[config.mk]
export PLATFORM = ihp-sg13g2
export DESIGN_NAME = alien_laser_ctrl
export DESIGN_NICKNAME = d
export VERILOG_FILES = /design/src/rtl/alien_laser_ctrl_pkg.sv /design/src/rtl/alien_laser_ctrl_lfsr8.sv /design/src/rtl/alien_laser_ctrl.sv
export SDC_FILE = /design/constraint.sdc
export NUM_CORES = 1
export LEC_CHECK = 0
export ABC_CLOCK_PERIOD_IN_PS = 3400
export BUFFER_PORTS_ARGS = -buffer_cell sg13g2_buf_4
export CAP_MARGIN = 20
export CORE_UTILIZATION = 50
export CTS_CLUSTER_DIAMETER = 30
export DETAILED_ROUTE_END_ITERATION = 8
export HOLD_SLACK_MARGIN = 0.15
export PLACE_DENSITY_LB_ADDON = 0.3
export SLEW_MARGIN = 30
export SYNTH_ARGS = -nofsm -noshare
export SYNTH_HDL_FRONTEND = slang
export SYNTH_HIERARCHICAL = 1
export SYNTH_SLANG_ARGS = --single-unit
[constraint.sdc]
create_clock -name clk -period 3.4 [get_ports clk]
set_clock_uncertainty 0.05 [all_clocks]
set_input_delay 0 -clock clk [delete_from_list [all_inputs] [get_ports clk]]
set_output_delay 0 -clock clk [all_outputs]
set_load 0.01 [all_outputs]
[src/rtl/alien_laser_ctrl_pkg.sv]
// Shared constants, slot-state encoding and small geometry helpers for the alien laser controller.
`timescale 1ns/1ps
package alien_laser_ctrl_pkg;

  localparam int NUM_LASERS = 3;
  localparam int COORD_W    = 10;

  localparam logic [9:0] LASER_SPEED   = 10'd4;
  localparam logic [9:0] LASER_HEIGHT  = 10'd10;
  localparam logic [9:0] SCREEN_BOTTOM = 10'd480;
  localparam logic [9:0] PARK_X        = 10'd0;
  localparam logic [9:0] PARK_Y        = 10'd0;
  localparam logic [9:0] SHIP_Y        = 10'd440;
  localparam logic [9:0] SHIP_W        = 10'd32;
  localparam logic [9:0] SHIP_H        = 10'd16;
  localparam logic [7:0] FIRE_COOLDOWN = 8'd30;
  localparam logic [7:0] LFSR_SEED     = 8'hA5;

  typedef enum logic {
    SLOT_IDLE   = 1'b0,
    SLOT_ACTIVE = 1'b1
  } slot_state_e;

  // 11-bit sum so a bolt near the top of the 10-bit range cannot wrap past the bottom test.
  function automatic logic reaches_bottom(input logic [9:0] y);
    return ({1'b0, y} + {1'b0, LASER_SPEED} + {1'b0, LASER_HEIGHT}) >= {1'b0, SCREEN_BOTTOM};
  endfunction

  function automatic logic in_ship_zone(input logic [9:0] x, input logic [9:0] y,
                                        input logic [9:0] ship_x);
    logic [10:0] tip;
    tip = {1'b0, y} + {1'b0, LASER_HEIGHT};
    return (tip >= {1'b0, SHIP_Y}) && (tip < ({1'b0, SHIP_Y} + {1'b0, SHIP_H})) &&
           ({1'b0, x} >= {1'b0, ship_x}) && ({1'b0, x} < ({1'b0, ship_x} + {1'b0, SHIP_W}));
  endfunction

  function automatic logic [NUM_LASERS-1:0] lowest_set(input logic [NUM_LASERS-1:0] v);
    return v & (~v + {{(NUM_LASERS-1){1'b0}}, 1'b1});
  endfunction

endpackage

[src/rtl/alien_laser_ctrl_lfsr8.sv]
// 8-bit Fibonacci LFSR (x^8+x^6+x^5+x^4+1) that jitters the alien fire cooldown.
`timescale 1ns/1ps
module lfsr8
  import alien_laser_ctrl_pkg::*;
(
  input  logic       clk,
  input  logic       rst,
  output logic [7:0] q
);

  logic [7:0] q_q;

  always_ff @(posedge clk) begin
    if (rst) q_q <= LFSR_SEED;
    else     q_q <= {q_q[6:0], q_q[7] ^ q_q[5] ^ q_q[4] ^ q_q[3]};
  end

  assign q = q_q;

endmodule

[src/rtl/alien_laser_ctrl.sv]
// Alien laser bolt controller: launches, moves and retires three bolt slots.
// Optional ship collision is enabled by defining ALIEN_LASER_SHIP_HIT_EN.
`timescale 1ns/1ps
module alien_laser_ctrl
  import alien_laser_ctrl_pkg::*;
(
  input  logic        clk,
  input  logic        rst,
  input  logic        mode,
  input  logic        restart,
  input  logic        tick,
  input  logic [9:0]  originX,
  input  logic [9:0]  originY,
  input  logic        originValid,
  input  logic [11:0] alienLaserHit,
  input  logic [9:0]  shipX,
  output logic [29:0] alienLaserXcoord,
  output logic [29:0] alienLaserYcoord,
  output logic [2:0]  laserActive,
  output logic        fireAck,
  output logic        shipHit
);

  logic [7:0]            lfsr_q;
  logic [7:0]            cd_q, cd_d;
  logic                  fire_ack_q, ship_hit_q;
  logic                  clear_all, launch;
  logic [NUM_LASERS-1:0] idle_vec, launch_sel, ship_strike;
  logic                  unused_ok;

  lfsr8 u_lfsr (
    .clk (clk),
    .rst (rst),
    .q   (lfsr_q)
  );

  // mode low or a restart pulse behaves like a game reset, except the LFSR keeps running.
  assign clear_all  = !mode || restart;
  assign launch_sel = lowest_set(idle_vec);
  assign launch     = !clear_all && (cd_q == 8'd0) && originValid && (|idle_vec);

  for (genvar g = 0; g < NUM_LASERS; g++) begin : g_slot
    slot_state_e state_q;
    logic [9:0]  x_q, y_q;

`ifdef ALIEN_LASER_SHIP_HIT_EN
    assign ship_strike[g] = (state_q == SLOT_ACTIVE) && !alienLaserHit[g] &&
                            in_ship_zone(x_q, y_q, shipX);
`else
    assign ship_strike[g] = 1'b0;
`endif

    always_ff @(posedge clk) begin
      if (rst || clear_all) begin
        state_q <= SLOT_IDLE;
        x_q     <= PARK_X;
        y_q     <= PARK_Y;
      end else if (state_q == SLOT_IDLE) begin
        if (launch && launch_sel[g]) begin
          state_q <= SLOT_ACTIVE;
          x_q     <= originX;
          y_q     <= originY;
        end
      end else if (alienLaserHit[g] || ship_strike[g] || (tick && reaches_bottom(y_q))) begin
        state_q <= SLOT_IDLE;
        x_q     <= PARK_X;
        y_q     <= PARK_Y;
      end else if (tick) begin
        y_q <= y_q + LASER_SPEED;
      end
    end

    assign idle_vec[g]                  = (state_q == SLOT_IDLE);
    assign laserActive[g]               = (state_q == SLOT_ACTIVE);
    assign alienLaserXcoord[10*g +: 10] = x_q;
    assign alienLaserYcoord[10*g +: 10] = y_q;
  end

  always_comb begin
    cd_d = cd_q;
    if (launch)                     cd_d = FIRE_COOLDOWN + {4'b0, lfsr_q[3:0]};
    else if (tick && cd_q != 8'd0)  cd_d = cd_q - 8'd1;
  end

  always_ff @(posedge clk) begin
    if (rst || clear_all) begin
      cd_q       <= FIRE_COOLDOWN;
      fire_ack_q <= 1'b0;
      ship_hit_q <= 1'b0;
    end else begin
      cd_q       <= cd_d;
      fire_ack_q <= launch;
      ship_hit_q <= |ship_strike;
    end
  end

  assign fireAck = fire_ack_q;
  assign shipHit = ship_hit_q;

`ifdef ALIEN_LASER_SHIP_HIT_EN
  assign unused_ok = ^{alienLaserHit[11:3], lfsr_q[7:4]};
`else
  assign unused_ok = ^{alienLaserHit[11:3], lfsr_q[7:4], shipX};
`endif

endmodule
[ihp-sg13g2_excerpts/config.mk]
# Some lines of ihp-sg13g2/config.mk
# A value set with ?= is a default, which the design's own settings replace.
export DONT_USE_CELLS += \
sg13g2_lgcp_1 \
sg13g2_sighold \
sg13g2_slgcp_1 \
sg13g2_dfrbp_2
export CORE_MARGIN ?= 17.5
export PLACE_DENSITY ?= 0.65
export MIN_ROUTING_LAYER    ?= Metal2
export MAX_ROUTING_LAYER    ?= Metal5
[ihp-sg13g2_excerpts/tech.lef]
# Some lines of ihp-sg13g2/lef/sg13g2_tech.lef
LAYER Metal2
  TYPE ROUTING ;
  DIRECTION VERTICAL ;
  PITCH 0.48 ;
  WIDTH 0.20 ;
END Metal2
LAYER Metal3
  TYPE ROUTING ;
  DIRECTION HORIZONTAL ;
  PITCH 0.42 ;
  WIDTH 0.20 ;
END Metal3
LAYER Metal4
  TYPE ROUTING ;
  DIRECTION VERTICAL ;
  PITCH 0.48 ;
  WIDTH 0.20 ;
END Metal4
LAYER Metal5
  TYPE ROUTING ;
  DIRECTION HORIZONTAL ;
  PITCH 0.42 ;
  WIDTH 0.20 ;
END Metal5
# Some lines of ihp-sg13g2/lef/sg13g2_stdcell.lef
SITE CoreSite
  CLASS CORE ;
  SIZE 0.48 BY 3.78 ;
END CoreSite
[ihp-sg13g2_excerpts/setRC.tcl]
# Some lines of ihp-sg13g2/setRC.tcl
# kohm/um and pF/um, for estimates until the routed wires are extracted.
set_layer_rc -layer Metal2 -resistance 2.53519E-03 -capacitance 1.69121E-04
set_layer_rc -layer Metal3 -resistance 1.54329E-03 -capacitance 1.82832E-04
set_layer_rc -layer Metal4 -resistance 6.31424E-04 -capacitance 1.66454E-04
set_layer_rc -layer Metal5 -resistance 6.84051E-04 -capacitance 8.57431E-05
set_wire_rc -signal -resistance 2.07259E-03 -capacitance 1.73072E-04
set_wire_rc -clock -resistance 2.48603E-03 -capacitance 1.44812E-04
[ihp-sg13g2_excerpts/cells.lib]
/* Excerpt of the cell library that the flow read, with its values unchanged. It holds, for a
   selection of cell families, the type with the most instances after synthesis of the first run.
   Some cells of the worst setup path after layout of the first run are included. Delay tables are
   given for some arcs of that path. Of an arc's conditions, only those that set its delay on the
   path are kept. The other tables are samples, cut to their first index points. Other cells,
   attributes and tables are omitted. */
/* ihp-sg13g2/lib/sg13g2_stdcell_typ_1p20V_25C.lib */
library (sg13g2_stdcell_typ_1p20V_25C) {
  delay_model : table_lookup;
  capacitive_load_unit (1,pf);
  leakage_power_unit : "1pW";
  time_unit : "1ns";
  voltage_unit : "1V";
  nom_temperature : 25;
  nom_voltage : 1.2;
  operating_conditions (sg13g2_stdcell_typ_1p20V_25C) {
    process : 1;
    temperature : 25;
    voltage : 1.2;
  }
  power_lut_template (POWER_7x7ds1) {
    variable_1 : input_transition_time;
    variable_2 : total_output_net_capacitance;
  }
  lu_table_template (TIMING_DELAY_7x7ds1) {
    variable_1 : input_net_transition;
    variable_2 : total_output_net_capacitance;
  }
  power_lut_template (passive_POWER_7x1ds1) {
    variable_1 : input_transition_time;
  }
  cell (sg13g2_a21oi_1) {
    area : 9.072;
    cell_leakage_power : 114.477;
    pin (Y) {
      direction : "output";
      function : "!((A1*A2)+B1)";
      max_capacitance : 0.3;
    }
    pin (A1) {
      direction : "input";
      capacitance : 0.00301392;
      rise_capacitance : 0.00298592;
      fall_capacitance : 0.00304192;
    }
    pin (A2) {
      direction : "input";
      capacitance : 0.00304949;
      rise_capacitance : 0.00309582;
      fall_capacitance : 0.00300316;
    }
    pin (B1) {
      direction : "input";
      capacitance : 0.00287829;
      rise_capacitance : 0.0029488;
      fall_capacitance : 0.00280779;
    }
  }
  cell (sg13g2_dfrbpq_1) {
    area : 48.9888;
    cell_leakage_power : 510.516;
    pin (Q) {
      direction : "output";
      function : "IQ";
      max_capacitance : 0.3;
    }
    pin (CLK) {
      direction : "input";
      capacitance : 0.00276968;
      rise_capacitance : 0.00296935;
      fall_capacitance : 0.00253673;
      internal_power () {
        rise_power (passive_POWER_7x1ds1) {
          index_1 ("0.0186, 0.0966");
          values ( \
            "0.0110468, 0.0106605" \
          );
        }
      }
    }
    pin (D) {
      direction : "input";
      capacitance : 0.00141962;
      rise_capacitance : 0.00140953;
      fall_capacitance : 0.00142972;
    }
    pin (RESET_B) {
      direction : "input";
      capacitance : 0.00508666;
      rise_capacitance : 0.00509659;
      fall_capacitance : 0.00507838;
    }
    ff (IQ,IQN) {
      clear : "RESET_B'";
      clocked_on : "CLK";
      next_state : "D";
    }
  }
  cell (sg13g2_dlygate4sd3_1) {
    area : 16.3296;
    pin (X) {
      direction : "output";
      function : "A";
      max_capacitance : 0.3;
      timing () {
        related_pin : "A";
        timing_sense : positive_unate;
        timing_type : combinational;
        cell_rise (TIMING_DELAY_7x7ds1) {
          index_1 ("0.0186, 0.0966, 0.174, 0.3294, 0.6408, 1.263, 2.5074");
          index_2 ("0.001, 0.0234, 0.039, 0.0648, 0.108, 0.18, 0.3");
          values ( \
            "0.345051, 0.422955, 0.467798, 0.540285, 0.660611, 0.859992, 1.19218", \
            "0.385669, 0.463611, 0.508373, 0.581009, 0.70106, 0.900757, 1.23277", \
            "0.415674, 0.493533, 0.53849, 0.610883, 0.731079, 0.930462, 1.26296", \
            "0.461351, 0.539393, 0.584227, 0.656789, 0.776793, 0.976513, 1.30874", \
            "0.528205, 0.60632, 0.651133, 0.723748, 0.843957, 1.04332, 1.37549", \
            "0.623385, 0.701443, 0.746487, 0.818748, 0.938895, 1.13876, 1.4709", \
            "0.743936, 0.822147, 0.867085, 0.939523, 1.05976, 1.25922, 1.59155" \
          );
        }
      }
    }
    pin (A) {
      direction : "input";
      capacitance : 0.00150175;
      rise_capacitance : 0.00148316;
      fall_capacitance : 0.00152035;
    }
  }
  cell (sg13g2_nand2_1) {
    area : 7.2576;
    pin (Y) {
      direction : "output";
      function : "!(A*B)";
      max_capacitance : 0.3;
      timing () {
        related_pin : "B";
        timing_sense : negative_unate;
        timing_type : combinational;
        cell_fall (TIMING_DELAY_7x7ds1) {
          index_1 ("0.0186, 0.0966, 0.174, 0.3294, 0.6408, 1.263, 2.5074");
          index_2 ("0.001, 0.0234, 0.039, 0.0648, 0.108, 0.18, 0.3");
          values ( \
            "0.0350609, 0.128175, 0.191859, 0.297118, 0.473446, 0.766725, 1.25585", \
            "0.0596944, 0.16506, 0.229528, 0.335047, 0.5114, 0.805367, 1.2942", \
            "0.0739712, 0.196359, 0.264002, 0.370969, 0.547623, 0.84148, 1.33094", \
            "0.0923331, 0.247586, 0.323694, 0.43819, 0.618674, 0.913244, 1.40263", \
            "0.116725, 0.327295, 0.421046, 0.55329, 0.750662, 1.05624, 1.54838", \
            "0.151386, 0.445147, 0.56843, 0.735453, 0.970356, 1.31214, 1.83084", \
            "0.202186, 0.606791, 0.781096, 1.00635, 1.30755, 1.72415, 2.31785" \
          );
        }
      }
    }
    pin (A) {
      direction : "input";
      capacitance : 0.00288593;
      rise_capacitance : 0.00292764;
      fall_capacitance : 0.00284422;
    }
    pin (B) {
      direction : "input";
      capacitance : 0.00297812;
      rise_capacitance : 0.00309603;
      fall_capacitance : 0.0028602;
    }
  }
  cell (sg13g2_o21ai_1) {
    area : 9.072;
    cell_leakage_power : 126.64;
    pin (Y) {
      direction : "output";
      function : "!((A1+A2)*B1)";
      max_capacitance : 0.3;
      timing () {
        related_pin : "B1";
        timing_sense : negative_unate;
        timing_type : combinational;
        when : "(!A1 * A2)";
        cell_rise (TIMING_DELAY_7x7ds1) {
          index_1 ("0.0186, 0.0966, 0.174, 0.3294, 0.6408, 1.263, 2.5074");
          index_2 ("0.001, 0.0234, 0.039, 0.0648, 0.108, 0.18, 0.3");
          values ( \
            "0.0262113, 0.103863, 0.156151, 0.242507, 0.386914, 0.627693, 1.0289", \
            "0.049992, 0.147256, 0.200681, 0.287231, 0.43188, 0.672791, 1.0747", \
            "0.0625123, 0.18345, 0.241251, 0.329751, 0.474512, 0.715363, 1.11694", \
            "0.0802571, 0.241576, 0.311932, 0.411152, 0.56194, 0.803997, 1.20556", \
            "0.103777, 0.328262, 0.421662, 0.547293, 0.722422, 0.979961, 1.38616", \
            "0.13537, 0.446501, 0.576663, 0.744918, 0.972709, 1.28196, 1.72688", \
            "0.176977, 0.604649, 0.788552, 1.02673, 1.33513, 1.7471, 2.29607" \
          );
        }
      }
      internal_power () {
        related_pin : "B1";
        rise_power (POWER_7x7ds1) {
          index_1 ("0.0186, 0.0966, 0.174");
          index_2 ("0.001, 0.0234, 0.039");
          values ( \
            "0.00172614, 0.00224959, 0.00224182", \
            "0.00156982, 0.00200902, 0.00204874", \
            "0.00172095, 0.00186158, 0.00200056" \
          );
        }
      }
    }
    pin (A1) {
      direction : "input";
      capacitance : 0.00337155;
      rise_capacitance : 0.00346418;
      fall_capacitance : 0.00327892;
    }
    pin (A2) {
      direction : "input";
      capacitance : 0.0033406;
      rise_capacitance : 0.00352754;
      fall_capacitance : 0.00315366;
    }
    pin (B1) {
      direction : "input";
      capacitance : 0.00320963;
      rise_capacitance : 0.00329962;
      fall_capacitance : 0.00311964;
    }
  }
}
# Use of the excerpt's cells after synthesis of the first run

Cells by type:

| cell type                     | number | total area (um^2) |
|---|---|---|
| dfrbpq_1                      | 80     | 3919.1 |
| o21ai_1                       | 62     | 562.5 |
| a21oi_1                       | 58     | 526.2 |
| nand2_1                       | 34     | 246.8 |
| types not in the excerpt (30) | 280    | 2646.9 |
| total                         | 514    | 7901.4 |

# Cell delays on the worst setup path of the routed design of the first run

Loads are pin plus wire capacitance. Wire resistance can move a delay away from a plain table lookup.

Path type: in2reg
Input arrival: 0.0000 ns

Arcs:

| cell type     | timing arc | edge in and out | wire delay to the input (ns) | input transition (ns) | output load (pF) | arc delay (ns) |
|---|---|---|---|---|---|---|
| dlygate4sd3_1 | A to X     | fall to fall    | 0.0000                       | 0.0000                | 0.0076           | 0.3718 |
| buf_4         | A to X     | fall to fall    | 0.0001                       | 0.0498                | 0.0081           | 0.0823 |
| nand3b_1      | A_N to Y   | fall to fall    | 0.0001                       | 0.0224                | 0.0127           | 0.1496 |
| dlygate4sd3_1 | A to X     | fall to fall    | 0.0002                       | 0.1264                | 0.0187           | 0.4774 |
| nor4_1        | C to Y     | fall to rise    | 0.0003                       | 0.0873                | 0.0422           | 0.6082 |
| nand2_1       | B to Y     | rise to fall    | 0.0010                       | 0.7366                | 0.0030           | 0.1418 |
| dlygate4sd3_1 | A to X     | fall to fall    | 0.0000                       | 0.1086                | 0.0044           | 0.4196 |
| o21ai_1       | B1 to Y    | fall to rise    | 0.0000                       | 0.0408                | 0.0024           | 0.0382 |
| dlygate4sd3_1 | A to X     | rise to rise    | 0.0000                       | 0.0748                | 0.0035           | 0.3831 |

Data arrival time: 2.6738 ns
Data required time: 3.5628 ns
Slack: 0.8890 ns

==> impl_metrics.env, run 1 <==
export IMPL_outcome="complete, but fails checks"
export IMPL_violations="max-fanout violations"
export IMPL_post_synthesis_to_final_layout_area_growth_pct=36.7
export IMPL_yosys_cell_count_top_type="sg13g2_dfrbpq_1"
export IMPL_hold_viol_final=0
export IMPL_number_of_max_fanout_violations_in_the_final_report=1
export IMPL_root_buf_cell="sg13g2_buf_4"
export IMPL_yosysTopAreaCellShare_pct=49.6
export IMPL_path_common_cell="sg13g2_dlygate4sd3_1"
export IMPL_dr_total_vias=4425
export IMPL_yosysSeqAreaShare_pct=49.6
export IMPL_detailed_place_hpwl_microns=14100
export IMPL_pwr_share_seq_pct=65.0
export IMPL_power_internal_uw=1680
export IMPL_gr_max_usage_layer="Metal2"
export IMPL_core_area_sq_um=15200
export IMPL_clockPowerShare_pct=30.1
export IMPL_critical_path_max_stage_delay_ns=0.61
export IMPL_synth_yosys_warnings=4
export IMPL_grt_setup_unrepaired="no"
export IMPL_power_switching_uw=286
export IMPL_clk_transition_reported_paths_ns=0.03
export IMPL_post_route_cells_drive_above_1_share_pct=15.3
export IMPL_grt_use_metal2_pct=26.3
export IMPL_initial_core_util_pct=52.1
export IMPL_finalCritPeriodShare_pct=73.9
export IMPL_post_layout_nonfiller_instances=738
export IMPL_power_share_switching_pct=14.6
export IMPL_synth_compound_area_share_pct=17.0
export IMPL_cts_tree="done"
export IMPL_antenna_cells=0
export IMPL_cellLeakagePower_uw=0.348
export IMPL_critPathBufInv=5
export IMPL_layout_core_utilization_pct=71.3
export IMPL_synth_xor_area_share_pct=1.84
export IMPL_power_density_nw_per_um2=182
export IMPL_grtUsageTotal_pct=10.0
export IMPL_netlist_top_cells_count="sg13g2_dfrbpq_1 (80), sg13g2_o21ai_1 (62), sg13g2_a21oi_1 (58), sg13g2_nand3_1 (36), sg13g2_nand2_1 (34)"
export IMPL_timing_critical_path_arrival_ns=2.67
export IMPL_grt_max_degree=17
export IMPL_io_pin_count=113
export IMPL_first_global_vias=4451
export IMPL_detailed_route_wl_microns=18700
export IMPL_antenna_found_initial=0
export IMPL_nNetsFinal=788
export IMPL_floorplan_tapcells=0
export IMPL_critical_path_top_delay_family="buffers and inverters"
export IMPL_timing_final_ws_setup_ns=0.889
export IMPL_drv_cap=0
export IMPL_tritoncts_buffer_count=17
export IMPL_yosysUniqueCellTypes=34
export IMPL_postCtsSetupBuffers=0
export IMPL_timing_setup_critical_path_class="in2reg"
export IMPL_grt_util_metal4_pct=0.578
export IMPL_antenna_violating_nets_post_route=0
export IMPL_worst_slew_pin_transition_ns=0.737
export IMPL_startpoint_type_of_the_worst_setup_path="primary input"
export IMPL_post_route_cell_area_sq_um=10800
export IMPL_crit_chain="dlygate4sd3_1, buf_4, nand3b_1, dlygate4sd3_1, nor4_1, nand2_1, dlygate4sd3_1, o21ai_1, dlygate4sd3_1"
export IMPL_numClockSinks=80
export IMPL_grt_metal3_usage_pct=14.6
export IMPL_cts_path_max_buffers=2
export IMPL_worst_skew_late_latency_ns=0.34
export IMPL_gp_congestion=0.518
export IMPL_syn_std_cell_area_sq_um=7900
export IMPL_placed_cells=676
export IMPL_ys_seq_elements=80
export IMPL_die_boundary_height_microns=161
export IMPL_syn_inst=514
export IMPL_critical_path_slowest_cell="sg13g2_nor4_1"
export IMPL_wl_per_cell_microns=25.3
export IMPL_dp_slack_ns=1.49
export IMPL_grt_ovfl_total=0
export IMPL_drt_vias_per_instance=6.00
export IMPL_slew_viol_final=0
export IMPL_max_vdd_ir_drop_v=0.00309
export IMPL_buffer_ports_inserted=92
export IMPL_nFillCells=695
export IMPL_hold_path_class="in2reg"
export IMPL_report_final_setup_viol=0
export IMPL_timing_critical_path_fanout_max=6
export IMPL_worst_slew_margin_rel_pct=70.6
export IMPL_synth_largest_area_cell="sg13g2_dfrbpq_1"
export IMPL_synth_comb_area_leader="simple AND/OR/NAND/NOR gates"
export IMPL_synth_top_cells_by_area="sg13g2_dfrbpq_1 (50%), sg13g2_o21ai_1 (7.1%), sg13g2_a21oi_1 (6.7%)"
export IMPL_synthesized_area_fraction_occupied_by_and_or_nand_nor_cells_pct=24.5
export IMPL_post_route_drc_count=0
export IMPL_post_synth_cell_area_avg_sq_um=15.4
export IMPL_placement_rows=32
export IMPL_htree_num_levels=4
export IMPL_data_required_time_of_the_critical_path_ns=3.56
export IMPL_synth_mux_area_fraction_pct=0
export IMPL_drt_pass1_iterations=4
export IMPL_die_area_sq_um=25800
export IMPL_fmaxAchievable_ghz=0.398
export IMPL_final_period_minus_worst_setup_slack_ns=2.51
export IMPL_initialDrtViolationCount=344
export IMPL_grt_pass1_wl_microns=29800
export IMPL_regArea_sq_um=3920
export IMPL_area_used_by_multi_input_combinational_logic_sq_um=3430
export IMPL_timing_setup_tns_ns=0
export IMPL_timing_critical_path_to_type="register"
export IMPL_ys_dominant_reg_cell="sg13g2_dfrbpq_1"
export IMPL_postPlaceCellArea_sq_um=9680
export IMPL_chipWidth_microns=161
export IMPL_share_comb_of_total_power_pct=4.8
[worst min-delay path, stage by stage]
cell and delay [ns]:
sg13g2_dlygate4sd3_1 0.36, sg13g2_buf_4 0.08, sg13g2_nand2_1 0.03, sg13g2_o21ai_1 0.04
[path summary, 6_finish.rpt]
check | slack (ns) | start | cells past startpoint | to
worst min-delay path | 0.18 | originX[8] | 4 | g_slot[1].x_q[8]
worst max-delay path | 0.89 | restart | 9 | g_slot[1].y_q[0]
worst min register to register | 0.24 | u_lfsr/q[0] | 1 | u_lfsr/q[1]
worst max register to register | 0.89 | cd_q[0] | 7 | g_slot[1].y_q[0]
[sequential cells by signal, summed over array words and instances, names as in the netlist]
signal	cells
cd_q	8
g_slot.state_q	3
fireAck	1
u_lfsr/q	8
g_slot.x_q	30
g_slot.y_q	30
[power by group through the flow]
| stage | clock (uW) | combinational (uW) | sequential, uW |
|---|---|---|---|
| 6_report | 592 | 95.0 | 1280 |
| 5_1_grt | 642 | 103 | 1280 |
| 4_1_cts | 604 | 92.1 | 1280 |
| 3_5_place_dp | 0 | 68.3 | 1290 |
| 3_3_place_gp | 0 | 67.0 | 1290 |
| 2_1_floorplan | 0 | 36.1 | 1290 |
[metal layers]
metal   routed length (microns)  share of wire (%)
Metal4                     1240                6.7
Metal2                     9520                 51
Metal3                     7900                 42
Metal5                        0                  0
[cell type report]
cell class,count,share of cell area (%)
tie,81,5.44
clock buffer,17,3.63
timing repair buffer,170,21.4
sequential,80,36.3
multi-input combinational,359,31.7
inverter,31,1.56
[cells in the final DEF, fill, tap and decap left out, drive strengths merged, types with 7 or more instances in the layout]
master       count
tiehi           80
nor2b           20
or4              7
nand2           34
a22oi            7
nor4            15
xnor2            7
nand2b          19
or2             11
nand4            7
dlygate4sd3     45
buf            142
dfrbpq          80
a21oi           59
nor2            23
nor3            21
nand3           36
inv             31
o21ai           62
[through the flow]
step / hold WS (ns) / total power, uW
finish: 0.178 / 1960
global placement: 0.111 / 1360
CTS: 0.155 / 1970
detailed placement: 0.115 / 1360
global route: 0.158 / 2020
floorplan: 0.00278 / 1330
[timing repair]
action,in CTS,in global routing
hold buffers,45,0
endpoints found under the hold margin,75,0
gates resized for setup,0,0
[kinds of logic (layout without fill, tap and decap cells)]
| kind of cell | after synthesis | in the layout |
|---|---|---|
| other | 3 | 81 |
| and+or+nand+nor | 209 | 209 |
| DFF | 80 | 80 |
| xor gates and xnor gates | 10 | 10 |
| AOI/OAI and AO/OA | 140 | 140 |
| buffers and inverters | 72 | 218 |
No activity file was read; power rests on OpenSTA's default activity.
==> run 2, diff against run 1 <==
--- a/config.mk
+++ b/config.mk
@@ -5,10 +5,10 @@
 export SDC_FILE = /design/constraint.sdc
 export NUM_CORES = 1
 export LEC_CHECK = 0
-export ABC_CLOCK_PERIOD_IN_PS = 3400
+export ABC_CLOCK_PERIOD_IN_PS = 2300
 export BUFFER_PORTS_ARGS = -buffer_cell sg13g2_buf_4
 export CAP_MARGIN = 20
-export CORE_UTILIZATION = 50
+export CORE_UTILIZATION = 49
 export CTS_CLUSTER_DIAMETER = 30
 export DETAILED_ROUTE_END_ITERATION = 8
 export HOLD_SLACK_MARGIN = 0.15
==> constraint.sdc (replaced) <==
create_clock -name clk -period 2.3 [get_ports clk]
set_clock_uncertainty 0.05 [all_clocks]
set_input_delay 0 -clock clk [delete_from_list [all_inputs] [get_ports clk]]
set_output_delay 0 -clock clk [all_outputs]
set_load 0.01 [all_outputs]
==> run 2 against run 1 <==
  * The flow still finishes with violations (max-fanout violations)
  * Sequential power up 48%
  * Core utilization fell by 3.2 points
  * Total power up 48%
  * Global-route usage decreased by 0.41 points
  * Worst setup slack lost 0.73 ns
  * Final cell count decreased by 0.54%
  * Register-to-register slack worse by 0.73 ns
  * Count of clock-buffer cells in the layout stayed put
  * Critical path depth fell by 1
  * Via count down 3.0%
  * Die area up 1.6%
  * Routed wire length decreased by 2.5%
  * Critical path type is now reg2reg
  * Largest power group unchanged
==> impl_metrics.env, run 2 (synthesis results as in run 1) <==
export IMPL_outcome="complete, but fails checks"
export IMPL_violations="max-fanout violations"
export IMPL_initial_core_util_pct=50.0
export IMPL_antenna_cells=0
export IMPL_detailed_route_wl_microns=18200
export IMPL_timing_critical_path_to_type="register"
export IMPL_post_route_cells_drive_above_1_share_pct=15.7
export IMPL_cts_path_max_buffers=2
export IMPL_grt_pass1_wl_microns=28800
export IMPL_floorplan_tapcells=0
export IMPL_worst_skew_late_latency_ns=0.34
export IMPL_timing_critical_path_arrival_ns=2.31
export IMPL_most_common_cell_after_layout_fill_and_taps_aside="sg13g2_buf_4"
export IMPL_antenna_violating_nets_post_route=0
export IMPL_antenna_found_initial=0
export IMPL_finalCritPeriodShare_pct=93.1
export IMPL_root_buf_cell="sg13g2_buf_4"
export IMPL_power_switching_uw=429
export IMPL_hold_path_class="in2reg"
export IMPL_dr_wl_metal3_microns=7720
export IMPL_worst_slew_margin_rel_pct=78.9
export IMPL_slew_viol_final=0
export IMPL_worst_slew_pin_transition_ns=0.530
export IMPL_critical_path_max_stage_delay_ns=0.39
export IMPL_critical_path_top_delay_family="buffers and inverters"
export IMPL_initialDrtViolationCount=322
export IMPL_cts_tree="done"
export IMPL_postPlaceCellArea_sq_um=9680
export IMPL_drv_cap=0
export IMPL_metal4_wire_length_microns=726
export IMPL_fmaxAchievable_ghz=0.467
export IMPL_chipWidth_microns=162
export IMPL_grt_ovfl_total=0
export IMPL_max_vdd_ir_drop_v=0.00630
export IMPL_wl_per_cell_microns=24.8
export IMPL_power_density_nw_per_um2=270
export IMPL_crit_chain="or4_1, or4_1, nor4_2, buf_1, nand2_1, dlygate4sd3_1, o21ai_1, dlygate4sd3_1"
export IMPL_die_boundary_height_microns=162
export IMPL_power_share_switching_pct=14.8
export IMPL_timing_setup_critical_path_class="reg2reg"
export IMPL_clk_transition_reported_paths_ns=0.03
export IMPL_core_area_sq_um=15800
export IMPL_drt_pass1_iterations=4
export IMPL_die_area_sq_um=26200
export IMPL_most_common_layout_cells="sg13g2_buf_4 (94), sg13g2_dfrbpq_1 (80), sg13g2_tiehi (80), sg13g2_o21ai_1 (62), sg13g2_a21oi_1 (58)"
export IMPL_detail_route_wirelength_metal2_microns=9730
export IMPL_post_synthesis_to_final_layout_area_growth_pct=36.1
export IMPL_buffer_ports_inserted=92
export IMPL_hold_viol_final=0
export IMPL_placement_rows=33
export IMPL_grtUsageTotal_pct=9.60
export IMPL_timing_setup_tns_ns=0
export IMPL_critPathBufInv=3
export IMPL_htree_num_levels=4
export IMPL_share_comb_of_total_power_pct=4.8
export IMPL_power_internal_uw=2480
export IMPL_clockPowerShare_pct=30.3
export IMPL_gp_congestion=0.527
export IMPL_timing_critical_path_fanout_max=8
export IMPL_critical_path_slowest_cell="sg13g2_dlygate4sd3_1"
export IMPL_report_final_setup_viol=0
export IMPL_pwr_share_seq_pct=64.9
export IMPL_post_route_drc_count=0
export IMPL_drt_vias_per_instance=5.85
export IMPL_grt_setup_unrepaired="no"
export IMPL_first_global_vias=4321
export IMPL_data_required_time_of_the_critical_path_ns=2.47
export IMPL_cellLeakagePower_uw=0.388
export IMPL_post_route_cell_area_sq_um=10800
export IMPL_nNetsFinal=784
export IMPL_startpoint_type_of_the_worst_setup_path="register"
export IMPL_tritoncts_buffer_count=17
export IMPL_detailed_place_hpwl_microns=13900
export IMPL_final_period_minus_worst_setup_slack_ns=2.14
export IMPL_dr_total_vias=4292
export IMPL_numClockSinks=80
export IMPL_io_pin_count=113
export IMPL_number_of_max_fanout_violations_in_the_final_report=1
export IMPL_grt_max_degree=17
export IMPL_reg_largest_list="g_slot.x_q x30, g_slot.y_q x30"
run 2: worst paths after layout:
| path | start | end | slack, ns | cells past startpoint |
|---|---|---|---|---|
| worst max-delay path | cd_q[0] | g_slot[1].x_q[0] | 0.16 | 8 |
| worst min register to register | u_lfsr/q[0] | u_lfsr/q[1] | 0.23 | 1 |
| worst max register to register | cd_q[0] | g_slot[1].x_q[0] | 0.16 | 8 |
| worst min-delay path | originX[3] | g_slot[1].x_q[3] | 0.18 | 4 |
run 2: per-layer routing:
| layer | share of wire, % | GRT usage (%) | vias up |
|---|---|---|---|
| Metal1 | - | - | 2219 |
| Metal2 | 54 | 25.1 | 1931 |
| Metal3 | 42 | 14.4 | 140 |
| Metal5 | 0.082 | 0 | - |
| Metal4 | 4.0 | 0.104 | 2 |
run 2: cell type report:
class	instances	area, sq um
fillers	760	5050
flip-flops and latches	80	3920
multi-input cells	359	3440
repair buffers	166	2250
tie cells	81	588
clock buffers	17	392
inverters	31	169
run 2: metrics by stage:
step           setup slack [ns]  power [uW]  util [%]  hold WS, ns  cells
2_1_floorplan             0.882        1960         -      0.00278    592
3_3_place_gp              0.472        2010      61.2        0.114    675
3_5_place_dp              0.275        2010      61.3        0.116    676
4_1_cts                  0.0467        2920      68.0        0.159    734
5_1_grt                  0.0306        2990      68.0        0.168    734
6_report                  0.159        2910      68.0        0.177    734
run 2: timing repair:
item / in CTS / in global routing
endpoints found under the setup margin: 0 / 2
endpoints found under the hold margin: 80 / 0
resized for setup: 0 / 1
hold buffers: 41 / 0
setup buffers: 0 / 0
run 2: power by group through the flow:
stage / Sequential (uW) / Clock [uW] / Combinational [uW]
after floorplan: 1910 / 0 / 53.3
after global routing: 1890 / 955 / 152
after CTS: 1890 / 899 / 135
after global placement: 1910 / 0 / 99.6
after detailed placement: 1910 / 0 / 101
final: 1890 / 882 / 138
run 2: worst reg2reg max path: stages (launching register included):
cell and delay (ns):
sg13g2_dfrbpq_1 0.21, sg13g2_or4_1 0.30, sg13g2_or4_1 0.25, sg13g2_nor4_2 0.17, sg13g2_buf_1 0.16, sg13g2_nand2_1 0.06, sg13g2_dlygate4sd3_1 0.39, sg13g2_o21ai_1 0.04
sg13g2_dlygate4sd3_1 0.39
